$ cat config.mk
export PLATFORM = asap7
export DESIGN_NAME = heart_pulse_counter
export DESIGN_NICKNAME = d
export VERILOG_FILES = /design/src/rtl/bpm_pkg.sv /design/src/rtl/pulse_debounce.sv /design/src/rtl/heart_pulse_counter.sv
export SDC_FILE = /design/constraint.sdc
export NUM_CORES = 1
export LEC_CHECK = 0
export BUFFER_PORTS_ARGS = -buffer_cell BUFx2_ASAP7_75t_R
export CAP_MARGIN = 20
export CORE_MARGIN = 1.2
export CORE_UTILIZATION = 25
export CORNER = TC
export DETAILED_ROUTE_END_ITERATION = 10
export GPL_ROUTABILITY_DRIVEN = 1
export GPL_TIMING_DRIVEN = 1
export HOLD_SLACK_MARGIN = 5.0
export PLACE_DENSITY = 0.41
export SYNTH_ARGS = -nofsm -noshare
export SYNTH_HDL_FRONTEND = slang
export SYNTH_HIERARCHICAL = 1
export SYNTH_MINIMUM_KEEP_SIZE = 0
export SYNTH_SLANG_ARGS = --single-unit
$ cat constraint.sdc
# times in ps, capacitances in fF
create_clock -name clk -period 383 [get_ports clk]
set_clock_uncertainty 5 [all_clocks]
set_input_delay 76.6 -clock clk [delete_from_list [all_inputs] [get_ports clk]]
set_output_delay 76.6 -clock clk [all_outputs]
set_load 2 [all_outputs]
$ cat src/rtl/bpm_pkg.sv
// Shared definitions for the heart-rate path: pulse count width, ceiling and FSM states.
package bpm_pkg;

    localparam int unsigned PULSE_W   = 8;
    localparam int unsigned PULSE_MAX = 255;

    typedef enum logic {
        IDLE  = 1'b0,
        COUNT = 1'b1
    } state_e;

endpackage

$ cat src/rtl/pulse_debounce.sv
// Synchronizes the raw sensor line, debounces it and emits a one-cycle pulse
// on each accepted rising transition.
module pulse_debounce
    import bpm_pkg::*;
#(
    parameter int unsigned SYNC_STAGES     = 2,
    parameter int unsigned DEBOUNCE_CYCLES = 16
) (
    input  logic clk,
    input  logic reset_n,
    input  logic pulse_in,
    output logic rise_o
);

    localparam int unsigned CNT_W = (DEBOUNCE_CYCLES > 1) ? $clog2(DEBOUNCE_CYCLES) : 1;

    logic [SYNC_STAGES-1:0] sync_q;
    logic [CNT_W-1:0]       cnt_q, cnt_d;
    logic                   level_q, level_d;
    logic                   rise_q, rise_d;
    logic                   sync_lvl;

    assign sync_lvl = sync_q[SYNC_STAGES-1];

    // The flip is taken on the D-th consecutive differing sample, so the
    // counter only needs to reach D-1.
    always_comb begin
        cnt_d   = '0;
        level_d = level_q;
        rise_d  = 1'b0;
        if (sync_lvl != level_q) begin
            if (cnt_q == CNT_W'(DEBOUNCE_CYCLES - 1)) begin
                level_d = sync_lvl;
                rise_d  = sync_lvl;
            end else begin
                cnt_d = cnt_q + 1'b1;
            end
        end
    end

    always_ff @(posedge clk or negedge reset_n) begin
        if (!reset_n) begin
            sync_q  <= '0;
            cnt_q   <= '0;
            level_q <= 1'b0;
            rise_q  <= 1'b0;
        end else begin
            sync_q  <= {sync_q[SYNC_STAGES-2:0], pulse_in};
            cnt_q   <= cnt_d;
            level_q <= level_d;
            rise_q  <= rise_d;
        end
    end

    assign rise_o = rise_q;

endmodule

$ cat src/rtl/heart_pulse_counter.sv
// Counts debounced sensor pulses over back-to-back fixed windows and publishes
// a saturating 8-bit count with a one-cycle strobe at the end of each window.
module heart_pulse_counter
    import bpm_pkg::*;
#(
    parameter int unsigned TICKS_PER_SEC   = 50_000_000,
    parameter int unsigned WINDOW_SEC      = 10,
    parameter int unsigned SYNC_STAGES     = 2,
    parameter int unsigned DEBOUNCE_CYCLES = 16
) (
    input  logic               clk,
    input  logic               reset_n,
    input  logic               pulse_in,
    input  logic               enable,
    output logic [PULSE_W-1:0] pulse_count,
    output logic               count_valid,
    output logic               saturated,
    output logic               window_active
);

    localparam int unsigned WINDOW  = TICKS_PER_SEC * WINDOW_SEC;
    localparam int unsigned TIMER_W = (WINDOW > 1) ? $clog2(WINDOW) : 1;
    localparam int unsigned ACC_W   = PULSE_W + 1;

    state_e               state_q, state_d;
    logic [TIMER_W-1:0]   timer_q, timer_d;
    logic [ACC_W-1:0]     acc_q, acc_d;
    logic [PULSE_W-1:0]   count_q, count_d;
    logic                 valid_q, valid_d;
    logic                 sat_q, sat_d;
    logic                 active_q, active_d;
    logic                 rise;
    logic [ACC_W-1:0]     acc_sum;
    logic                 terminal;

    pulse_debounce #(
        .SYNC_STAGES    (SYNC_STAGES),
        .DEBOUNCE_CYCLES(DEBOUNCE_CYCLES)
    ) u_debounce (
        .clk     (clk),
        .reset_n (reset_n),
        .pulse_in(pulse_in),
        .rise_o  (rise)
    );

    assign acc_sum  = acc_q + ACC_W'(rise);
    assign terminal = (timer_q == TIMER_W'(WINDOW - 1));

    // Enable is checked before the terminal cycle so an abort always wins.
    always_comb begin
        state_d  = state_q;
        timer_d  = '0;
        acc_d    = '0;
        count_d  = count_q;
        valid_d  = 1'b0;
        sat_d    = sat_q;
        active_d = 1'b0;
        case (state_q)
            IDLE: begin
                if (enable) begin
                    state_d  = COUNT;
                    active_d = 1'b1;
                end
            end
            COUNT: begin
                if (!enable) begin
                    state_d = IDLE;
                end else begin
                    active_d = 1'b1;
                    if (terminal) begin
                        valid_d = 1'b1;
                        sat_d   = (acc_sum > ACC_W'(PULSE_MAX));
                        count_d = sat_d ? PULSE_W'(PULSE_MAX) : acc_sum[PULSE_W-1:0];
                    end else begin
                        timer_d = timer_q + 1'b1;
                        acc_d   = (acc_sum > ACC_W'(PULSE_MAX + 1)) ? ACC_W'(PULSE_MAX + 1) : acc_sum;
                    end
                end
            end
            default: state_d = IDLE;
        endcase
    end

    always_ff @(posedge clk or negedge reset_n) begin
        if (!reset_n) begin
            state_q  <= IDLE;
            timer_q  <= '0;
            acc_q    <= '0;
            count_q  <= '0;
            valid_q  <= 1'b0;
            sat_q    <= 1'b0;
            active_q <= 1'b0;
        end else begin
            state_q  <= state_d;
            timer_q  <= timer_d;
            acc_q    <= acc_d;
            count_q  <= count_d;
            valid_q  <= valid_d;
            sat_q    <= sat_d;
            active_q <= active_d;
        end
    end

    assign pulse_count   = count_q;
    assign count_valid   = valid_q;
    assign saturated     = sat_q;
    assign window_active = active_q;

endmodule
==> results of run 1 <==
[cell usage after synthesis, drive strengths merged]
master | instances | area share
OR5 | 8 | 0.022
INV | 25 | 0.026
XNOR2 | 6 | 0.023
NOR2 | 10 | 0.021
DFFASRHQN | 57 | 0.51
AO31 | 1 | 0.0056
OR4 | 10 | 0.024
AND2 | 18 | 0.040
BUF | 6 | 0.013
OA211 | 4 | 0.011
AOI21 | 2 | 0.0056
OR2 | 8 | 0.017
XOR2 | 11 | 0.042
OAI21 | 12 | 0.033
TIEHI | 2 | 0.0021
AO211 | 1 | 0.0056
AND3 | 23 | 0.049
AO21 | 17 | 0.035
AOI211 | 2 | 0.0083
AND4 | 4 | 0.0097
NOR3 | 2 | 0.0076
OR3 | 16 | 0.034
NAND2 | 15 | 0.031
OA21 | 8 | 0.019
[cell type report]
cell class | instances | share of cell area
flip-flops and latches | 57 | 0.436
multi-input cells | 178 | 0.376
well taps | 94 | 0.0553
tie cells | 57 | 0.0503
repair buffers | 19 | 0.0306
clock buffers | 14 | 0.0300
inverters | 25 | 0.0220
[report_power, final]
group	switching [mW]	leakage, nW	internal (mW)
clock network	0.0600	1.76	0.0670
registers	0.00153	8.30	0.102
logic	0.0118	24.3	0.00389
total	0.0733	34.4	0.173
[cells in the final DEF, fill, tap and decap left out, types with 12 or more instances in the layout]
cell / synthesis / final
AND3x1: 21 / 21
NAND2x1: 15 / 15
DFFASRHQNx1: 57 / 57
AND2x2: 16 / 16
TIEHIx1: 2 / 57
OR3x1: 15 / 15
OAI21x1: 12 / 12
INVx1: 25 / 25
AO21x1: 17 / 17
BUFx2: 4 / 17
[per-layer routing]
layer | vias to the layer above | share of wire | track usage
M6 | 0 | 0 | 0
M7 | - | 0 | 0
M3 | 64 | 0.47 | 0.0794
M1 | 1021 | - | -
M2 | 1528 | 0.46 | 0.0999
M5 | 0 | 0.030 | 0.0207
M4 | 16 | 0.039 | 0.0112
[worst max-delay path by stage]
stage | from | end
detailed placement | timer_q[0] | timer_q[17]
finish | timer_q[0] | timer_q[17]
floorplan | timer_q[0] | timer_q[17]
global placement | timer_q[0] | timer_q[24]
CTS | timer_q[0] | timer_q[17]
global route | timer_q[0] | timer_q[17]
[worst reg2reg max path: stages, from the launching register on]
cell	delay (ps)
DFFASRHQNx1	79
OR5x1	67
OR4x1	79
OR3x1	54
XOR2x2	40
AND2x4	18
[sequential cells by signal, summed over array words and instances, names as in the netlist]
signal	cells
u_debounce/sync_q	2
u_debounce/cnt_q	4
timer_q	29
u_debounce/level_q	1
window_active	1
u_debounce/rise_o	1
saturated	1
count_valid	1
pulse_count	8
acc_q	9
[logic make-up (layout without fill, tap and decap cells)]
family                 Yosys count  in the layout  synth area share
other                            2             57           0.00208
flip-flops                      57             57             0.515
AO/OA/AOI/OAI                   47             47             0.124
XOR/XNOR                        17             17            0.0650
AND/OR/NAND/NOR                114            114             0.255
buffers and inverters           31             58            0.0386
==> implementation parameters, run 1 <==
Parameter                              Value

Floorplan
  Starting density of the core ... 0.256
  Number of placed I/O pins ... 15
  Die ar. ... ~240 um2
  Core Rows ... 47
  Die Ht ... roughly 15 um
  Core box area ... 164 um2
  Die Wd ... 15.4 um

Power
  Worst vdd ir ... 0.966 mV
  Total Power Consumption ... 0.246 mW
  Leak pwr ... around 34 nW
  Power density over the cells ... 4970 nW/um2

Clocking
  Number of clock sinks ... 57
  # H-tree levels ... 3
  Clock tree root buffer cell ... BUFx4
  Cts repair resizes ... 0
  Clock edge transition at the registers on the reported setup and hold paths ... 19 ps
  CTS Buf Count ... 9
  Post-CTS Hold Buffers ... 0
  Maximum buffer depth of the clock tree ... 2
  TritonCTS clock tree ... built
  Worst-skew pair later-pin latency ... 61 ps
  Number of buffers inserted by post-CTS setup repair ... 0

Setup path
  End of the worst register-to-register path ... timer_q[17]
  Largest fanout on the critical path ... 12
  Crit-path slowest cell ... DFFASRHQNx1
  Critical path's largest stage delay ... 79 ps
  Worst path buffer plus inverter count ... 0
  Register-to-register setup slack ... approximately 25 ps
  Reg2Reg Launch Point ... timer_q[0]
  Top cell family by delay on the critical path ... simple AND/OR/NAND/NOR gates
  Worst r2r path cells ... 5
  Arr. time, crit path ... 396 ps
  Type of element launching the critical path ... register
  Cells traversed along the worst timing path ... OR5x1, OR4x1, OR3x1, XOR2x2, AND2x4
  Required arrival time at the worst endpoint ... ~420 ps
  Type of the setup path with the least slack ... register to register
  Critical Path End Type ... register
  Critical Path Stages ... 5

Final layout
  Area growth from synthesis to layout ... 18.2%
  Post-Layout Cell Count ... 444
  Post-route cell area ... 49.6 um2
  Number of nets in the finished design ... about 350
  Area taken by flip-flops and latches ... 21.6 um2
  Utilization after layout ... 0.303
  Area of the multi-input gates ... 18.7 um2
  Fraction of final layout cells sized beyond drive strength 1 ... 0.266
  Fill cell instance count of the final layout ... between 700 and 800
  N_diodes ... 0

Detailed routing
  Routed wl M3 ... 358 um
  Drt pass-1 iters ... 2
  Vias ... roughly 2,600
  M4 routed wirelength ... roughly 30 um
  Antenna Nets Post-Route ... 0
  Drt via density ... roughly 5.9
  Iteration-0 DRC count of the detailed router ... 51
  Routed length per placed instance ... between 1.5 and 2 um
  M2 Wirelength ... 349 um
  Total detailed-routing wirelength ... 761 um
  Drc violations ... 0

STA
  Setup repair after global routing missed its margin ... false
  Finish-stage setup viols ... 0
  Fin. Hold Viols ... 0
  Maximum clock frequency ... 2.79 GHz
  Headroom to the max-slew limit ... 0.583
  Fin crit period ... 358 ps
  Period utilization ... 0.935
  Final sum of negative setup slack ... 0 ps
  Number of max-slew violations in the final report ... 0
  Worst path setup slack after routing ... 25.0 ps
  Least-Margin Pin Slew ... 133 ps
  Hold slack final ... 11.2 ps

Flow run
  Reported max-cap violation count ... 0

Synthesis
  Area of the mapped netlist ... 42.0 um2
  Post-synth cell types ... 29
  Share of synthesized area occupied by flip-flops and latches ... 0.515
  Gate Count Post-Synth ... 268
  Mean cell area of the mapped netlist ... 0.157 um2
  FF+latch count, synth ... between 50 and 60
  Number of warning messages in the yosys log ... 33

GRT
  Wire length of the first global-routing pass ... 1.26 mm
  Overall track demand over capacity in global routing ... 0.0430
  Vias in the first global route ... between 2,000 and 2,500
  GRT Residual Overflow ... 0
  Largest net degree at the start of global routing ... 30

Placement
  DP Area ... 48.1 um2
  Post-Place Worst Slack ... 33.4 ps
  Placer Congestion ... 0.523
  Port bufs ... 14
  Post-Place Cells ... 430
  DPL Wire Length ... 536 um

Hold path
  Instance count along the most critical hold path ... 1
  Hold EP ... u_debounce/sync_q[0]
  Kind of path behind the tightest hold check ... input port to register
  Min-Delay Startpoint ... pulse_in

Outcome
  Result of the run ... complete, no violations
Note: power is estimated with default switching activity, not from simulation.
==> run 2: changes to the inputs <==
--- a/config.mk
+++ b/config.mk
@@ -7,6 +7,7 @@
 export LEC_CHECK = 0
 export BUFFER_PORTS_ARGS = -buffer_cell BUFx2_ASAP7_75t_R
 export CAP_MARGIN = 20
+export CORE_ASPECT_RATIO = 0.75
 export CORE_MARGIN = 1.2
 export CORE_UTILIZATION = 25
 export CORNER = TC
==> constraint.sdc (replaced) <==
# times in ps, capacitances in fF
create_clock -name clk -period 421 [get_ports clk]
set_clock_uncertainty 5 [all_clocks]
set_input_delay 84.2 -clock clk [delete_from_list [all_inputs] [get_ports clk]]
set_output_delay 84.2 -clock clk [all_outputs]
set_load 2 [all_outputs]
==> run 2 against run 1 <==
  * Wire length increased by 0.53%
  * Critical path depth did not move
  * Worst hold slack improved by 7.0 ps
  * Setup slack better by 33 ps
  * Non-clock buffer count down 4
  * Via count is 1.1% higher
  * Count of clock-buffer cells in the layout unchanged
  * Fmax is 1.3% lower
  * Combinational power fell by 11%
  * Core utilization fell by 0.49 points
  * Sequential power fell by 9%
  * Total power shrank 2.0%
  * Critical endpoint is now timer_q[22]
  * Largest power group unchanged
==> implementation parameters, run 2 (synthesis results as in run 1) <==
Parameter                              Value

Clocking
  TritonCTS clock tree ... built
  Post-CTS Hold Buffers ... 0
  Clock tree root buffer cell ... BUFx4
  Number of buffers inserted by post-CTS setup repair ... 0
  Clock edge transition at the registers on the reported setup and hold paths ... 20 ps
  Number of clock sinks ... 57
  # H-tree levels ... 3
  Maximum buffer depth of the clock tree ... 2
  CTS Buf Count ... 9
  Cts repair resizes ... 0
  Worst-skew pair later-pin latency ... 61 ps

Hold path
  Kind of path behind the tightest hold check ... input port to register
  Min-Delay Startpoint ... pulse_in

STA
  Maximum clock frequency ... 2.76 GHz
  Finish-stage setup viols ... 0
  Number of max-slew violations in the final report ... 0
  Period utilization ... 0.862
  Headroom to the max-slew limit ... 0.486
  Setup repair after global routing missed its margin ... false
  Final sum of negative setup slack ... 0 ps
  Least-Margin Pin Slew ... 164 ps
  Hold slack final ... 18.2 ps
  Fin crit period ... 363 ps
  Fin. Hold Viols ... 0

Final layout
  Fraction of final layout cells sized beyond drive strength 1 ... 0.259
  Utilization after layout ... 0.298
  N_diodes ... 0
  Commonest non-fill, non-tap cells in the layout ... DFFASRHQNx1 (57), TIEHIx1 (57), INVx1 (25)
  Post-route cell area ... 49.2 um2
  Number of nets in the finished design ... 347
  Register with the highest flop count ... timer_q
  Area growth from synthesis to layout ... 17.1%
  Fill cell instance count of the final layout ... 772
  Number of flip-flops in the largest register ... 29
  Post-Layout Cell Count ... 429

Floorplan
  Starting density of the core ... 0.254
  Die Wd ... 17.4 um
  Die ar. ... roughly 240 um2
  Core Rows ... just over 40
  Core box area ... 165 um2
  Die Ht ... 13.6 um
  Number of placed I/O pins ... 15

Detailed routing
  Routed length per placed instance ... 1.78 um
  Routed wl M3 ... 349 um
  Vias ... 2,657
  Drt via density ... 6.19
  Drc violations ... 0
  M2 Wirelength ... 350 um
  Drt pass-1 iters ... 2
  M4 routed wirelength ... 44 um
  Iteration-0 DRC count of the detailed router ... 45
  Top layer used by detailed routing ... M5
  Antenna Nets Post-Route ... 0
  Total detailed-routing wirelength ... 765 um

Setup path
  Arr. time, crit path ... 400 ps
  Reg2Reg Launch Point ... timer_q[0]
  Required arrival time at the worst endpoint ... about 460 ps
  Worst Setup SP ... timer_q[0]
  Largest fanout on the critical path ... 14
  Type of the setup path with the least slack ... register to register
  Type of element launching the critical path ... register
  Critical Path End Type ... register

Placement
  Post-Place Cells ... 414
  DPL Wire Length ... 531 um
  Port bufs ... 14
  DP Area ... 47.4 um2
  Placer Congestion ... 0.494

GRT
  Overall track demand over capacity in global routing ... 0.0406
  GRT Residual Overflow ... 0
  Largest net degree at the start of global routing ... 36
  Wire length of the first global-routing pass ... 1.19 mm
  Vias in the first global route ... 2,314

Outcome
  Result of the run ... complete, no violations

Power
  Worst vdd ir ... approximately 1.2 mV
  Leak pwr ... approximately 34 nW
  Power density over the cells ... 4910 nW/um2

Flow run
  Reported max-cap violation count ... 0
## run 2: cell types whose count changed in the layout (fill, tap and decap cells not counted)
| cell | before | now |
|---|---|---|
| BUFx10 | 0 | 1 |
| BUFx2 | 17 | 15 |
| BUFx3 | 4 | 1 |
| BUFx6f | 1 | 0 |
| BUFx8 | 2 | 3 |
| INVx4 | 0 | 1 |
## run 2: worst paths after layout
path,endpoint,slack [ps],cells past startpoint
worst min register to register,u_debounce/sync_q[1],44,1
max in group asynchronous,timer_q[22],264,2
min in group asynchronous,count_valid,44,1
worst max register to register,timer_q[22],58,5
worst max-delay path,timer_q[22],58,5
worst min-delay path,u_debounce/sync_q[0],18,1
## run 2: area by class of cell
| class | count | area (um2) | area share |
|---|---|---|---|
| Tap cell | 82 | 2.39 | 0.0486 |
| Tie cell | 57 | 2.49 | 0.0507 |
| Timing Repair Buffer | 15 | 1.11 | 0.0225 |
| Multi-Input combinational cell | 178 | 18.7 | 0.380 |
| Clock buffer | 14 | 1.72 | 0.0350 |
| Clock inverter | 1 | 0.0875 | 0.00178 |
| Inverter | 25 | 1.09 | 0.0222 |
| Sequential cell | 57 | 21.6 | 0.440 |
## run 2: where the power goes
| group | leakage [nW] | internal (mW) | total, mW | switching (mW) |
|---|---|---|---|---|
| combinational | 23.4 | 0.00327 | 0.0139 | 0.0106 |
| sequential | 8.30 | 0.0927 | 0.0942 | 0.00148 |
| clock | 2.27 | 0.0752 | 0.133 | 0.0580 |
| total | 34.0 | 0.171 | 0.241 | 0.0700 |
## run 2: worst max-delay path, stage by stage, from the launching register on
cell	delay [ps]
DFFASRHQNx1	79
OR5x1	65
OR4x1	82
OR3x1	53
XOR2x2	37
AND2x2	19
## run 2: per-stage QoR
stage | total power, mW | setup slack (ps)
6_report | 0.241 | 58.2
5_1_grt | 0.251 | 47.6
4_1_cts | 0.245 | 57.1
3_5_place_dp | 0.111 | 61.7
3_3_place_gp | 0.111 | 65.2
2_1_floorplan | 0.106 | 90.5
## run 2: routing by layer
layer  vias to the layer above  GRT usage
M1                        1014          -
M2                        1518     0.0996
M3                         102     0.0728
M4                          23     0.0150
M5                           0     0.0122
M6                           0          0
M7                           -          0
==> run 3: changes to the inputs <==
--- a/config.mk
+++ b/config.mk
@@ -15,7 +15,7 @@
 export GPL_ROUTABILITY_DRIVEN = 1
 export GPL_TIMING_DRIVEN = 1
 export HOLD_SLACK_MARGIN = 5.0
-export PLACE_DENSITY = 0.41
+export PLACE_DENSITY = 0.44
 export SYNTH_ARGS = -nofsm -noshare
 export SYNTH_HDL_FRONTEND = slang
 export SYNTH_HIERARCHICAL = 1
==> run 3 against run 2 <==
  * Register-to-register slack worse by 4 ps
  * Sequential share of layout area down 0.065 points
  * Setup slack lost 3.6 ps
  * Global-route usage about the same
  * Cell count up 0.23%
  * Largest power group unchanged
  * Sequential power is essentially flat
  * Flip-flop and latch count unchanged
  * Via count increased by 1.5%
==> implementation parameters, run 3 (synthesis results as in run 1) <==
Parameter                              Value

STA
  Least-Margin Pin Slew ... 116 ps
  Final sum of negative setup slack ... 0 ps
  Fin. Hold Viols ... 0
  Setup repair after global routing missed its margin ... false
  Finish-stage setup viols ... 0
  Fin crit period ... 366 ps
  Period utilization ... 0.870
  Number of max-slew violations in the final report ... 0
  Headroom to the max-slew limit ... 0.637
  Maximum clock frequency ... between 2 and 3 GHz

Setup path
  Arr. time, crit path ... 406 ps
  Critical path's largest stage delay ... 84 ps
  Crit-path slowest cell ... OR4x1
  Cells traversed along the worst timing path ... OR5x1, OR4x1, OR3x1, XOR2x2, AND2x4
  Largest fanout on the critical path ... 14
  Type of element launching the critical path ... register
  Register-to-register setup slack ... 55 ps
  Critical Path End Type ... register
  Top cell family by delay on the critical path ... simple AND/OR/NAND/NOR gates
  Required arrival time at the worst endpoint ... 460 ps
  Type of the setup path with the least slack ... register to register
  Worst path buffer plus inverter count ... 0

GRT
  Overall track demand over capacity in global routing ... 0.0402
  Largest net degree at the start of global routing ... 38
  Grt peak-use layer ... M2
  Vias in the first global route ... 2,443
  Grt M4 use ... 0.0135
  Grt M3 use ... 0.0708
  GRT Residual Overflow ... 0
  Wire length of the first global-routing pass ... 1.21 mm
  M2 routing resource usage after global routing ... 0.101

Detailed routing
  Routed length per placed instance ... 1.73 um
  Antenna Nets Post-Route ... 0
  Drt via density ... around 6.3
  Iteration-0 DRC count of the detailed router ... 75
  Vias ... 2,696
  Drt pass-1 iters ... 2
  Drc violations ... 0
  Total detailed-routing wirelength ... 744 um

Placement
  DPL Wire Length ... 515 um
  Placer Congestion ... about 0.51
  Post-Place Cells ... 414
  DP Area ... 47.4 um2
  Port bufs ... 14

Final layout
  Post-route cell area ... 49.2 um2
  Number of flip-flops in the largest register ... 29
  Commonest non-fill, non-tap cells in the layout ... DFFASRHQNx1 (57), TIEHIx1 (57), INVx1 (25)
  N_diodes ... 0
  Post-Layout Cell Count ... 430
  Number of nets in the finished design ... 347
  Register with the highest flop count ... timer_q
  Area growth from synthesis to layout ... 17.3%
  Fraction of final layout cells sized beyond drive strength 1 ... 0.261

Hold path
  Kind of path behind the tightest hold check ... input port to register

Clocking
  Post-CTS Hold Buffers ... 0
  Worst-skew pair later-pin latency ... 61 ps
  TritonCTS clock tree ... built
  Cts repair resizes ... 0
  # H-tree levels ... 3
  Number of buffers inserted by post-CTS setup repair ... 0
  Clock edge transition at the registers on the reported setup and hold paths ... about 21 ps
  Clock tree root buffer cell ... BUFx4
  Number of clock sinks ... 57
  CTS Buf Count ... 9
  Maximum buffer depth of the clock tree ... 2

Power
  Worst vdd ir ... 1.88 mV
  Power density over the cells ... 4910 nW/um2
  Leak pwr ... 34.1 nW

Outcome
  Result of the run ... complete, no violations

Floorplan
  Die Wd ... around 17 um
  Die Ht ... around 14 um
  Starting density of the core ... 0.254
  Core box area ... 165 um2
  Core Rows ... 41
  Die ar. ... between 200 and 250 um2
  Number of placed I/O pins ... 15

Flow run
  Reported max-cap violation count ... 0
run 3: cell count changes in the layout (fill, tap and decap cells not counted), sizes merged:
| cell | change |
|---|---|
| BUF | -1 |
| INV | +2 |
run 3: area by class of cell:
cell class                 instances  area, um2
inverter                          25       1.09
tap                               82       2.39
clock inverter                     3      0.248
tie                               57       2.49
clock buffer                      13       1.57
multi-input combinational        178       18.7
fill                             792        116
sequential                        57       21.6
timing repair buffer              15       1.17
run 3: stage by stage:
stage | total power, mW | setup slack, ps | util | hold slack, ps
after global placement | 0.111 | 63.8 | 0.287 | 47.8
after floorplan | 0.106 | 90.5 | - | 41.6
after global routing | 0.252 | 42.8 | 0.298 | 13.6
after detailed placement | 0.111 | 61.2 | 0.287 | 48.2
final | 0.242 | 54.6 | 0.298 | 17.3
after CTS | 0.246 | 55.4 | 0.298 | 15.2
run 3: power breakdown:
| part | total [mW] | switching [mW] | internal (mW) |
|---|---|---|---|
| logic | 0.0139 | 0.0105 | 0.00342 |
| clock network | 0.134 | 0.0625 | 0.0714 |
| registers | 0.0942 | 0.00155 | 0.0927 |
| total | 0.242 | 0.0745 | 0.167 |
run 3: worst paths after layout:
check / startpoint / endpoint / depth (start not counted)
worst max-delay path: timer_q[0] / timer_q[17] / 5
worst min-delay path: pulse_in / u_debounce/sync_q[0] / 1
worst max register to register: timer_q[0] / timer_q[17] / 5
worst min register to register: u_debounce/sync_q[0] / u_debounce/sync_q[1] / 1
max in group asynchronous: reset_n / u_debounce/cnt_q[3] / 2
min in group asynchronous: reset_n / timer_q[1] / 1
run 3: routing by layer:
layer  part of all wire  wire, um  vias up
M1                    -         -     1015
M2                 0.47       353     1581
M3                 0.46       340       75
M4                0.042        31       25
M5                0.026        19        0
M6                    0         0        0
M7                    0         0        -
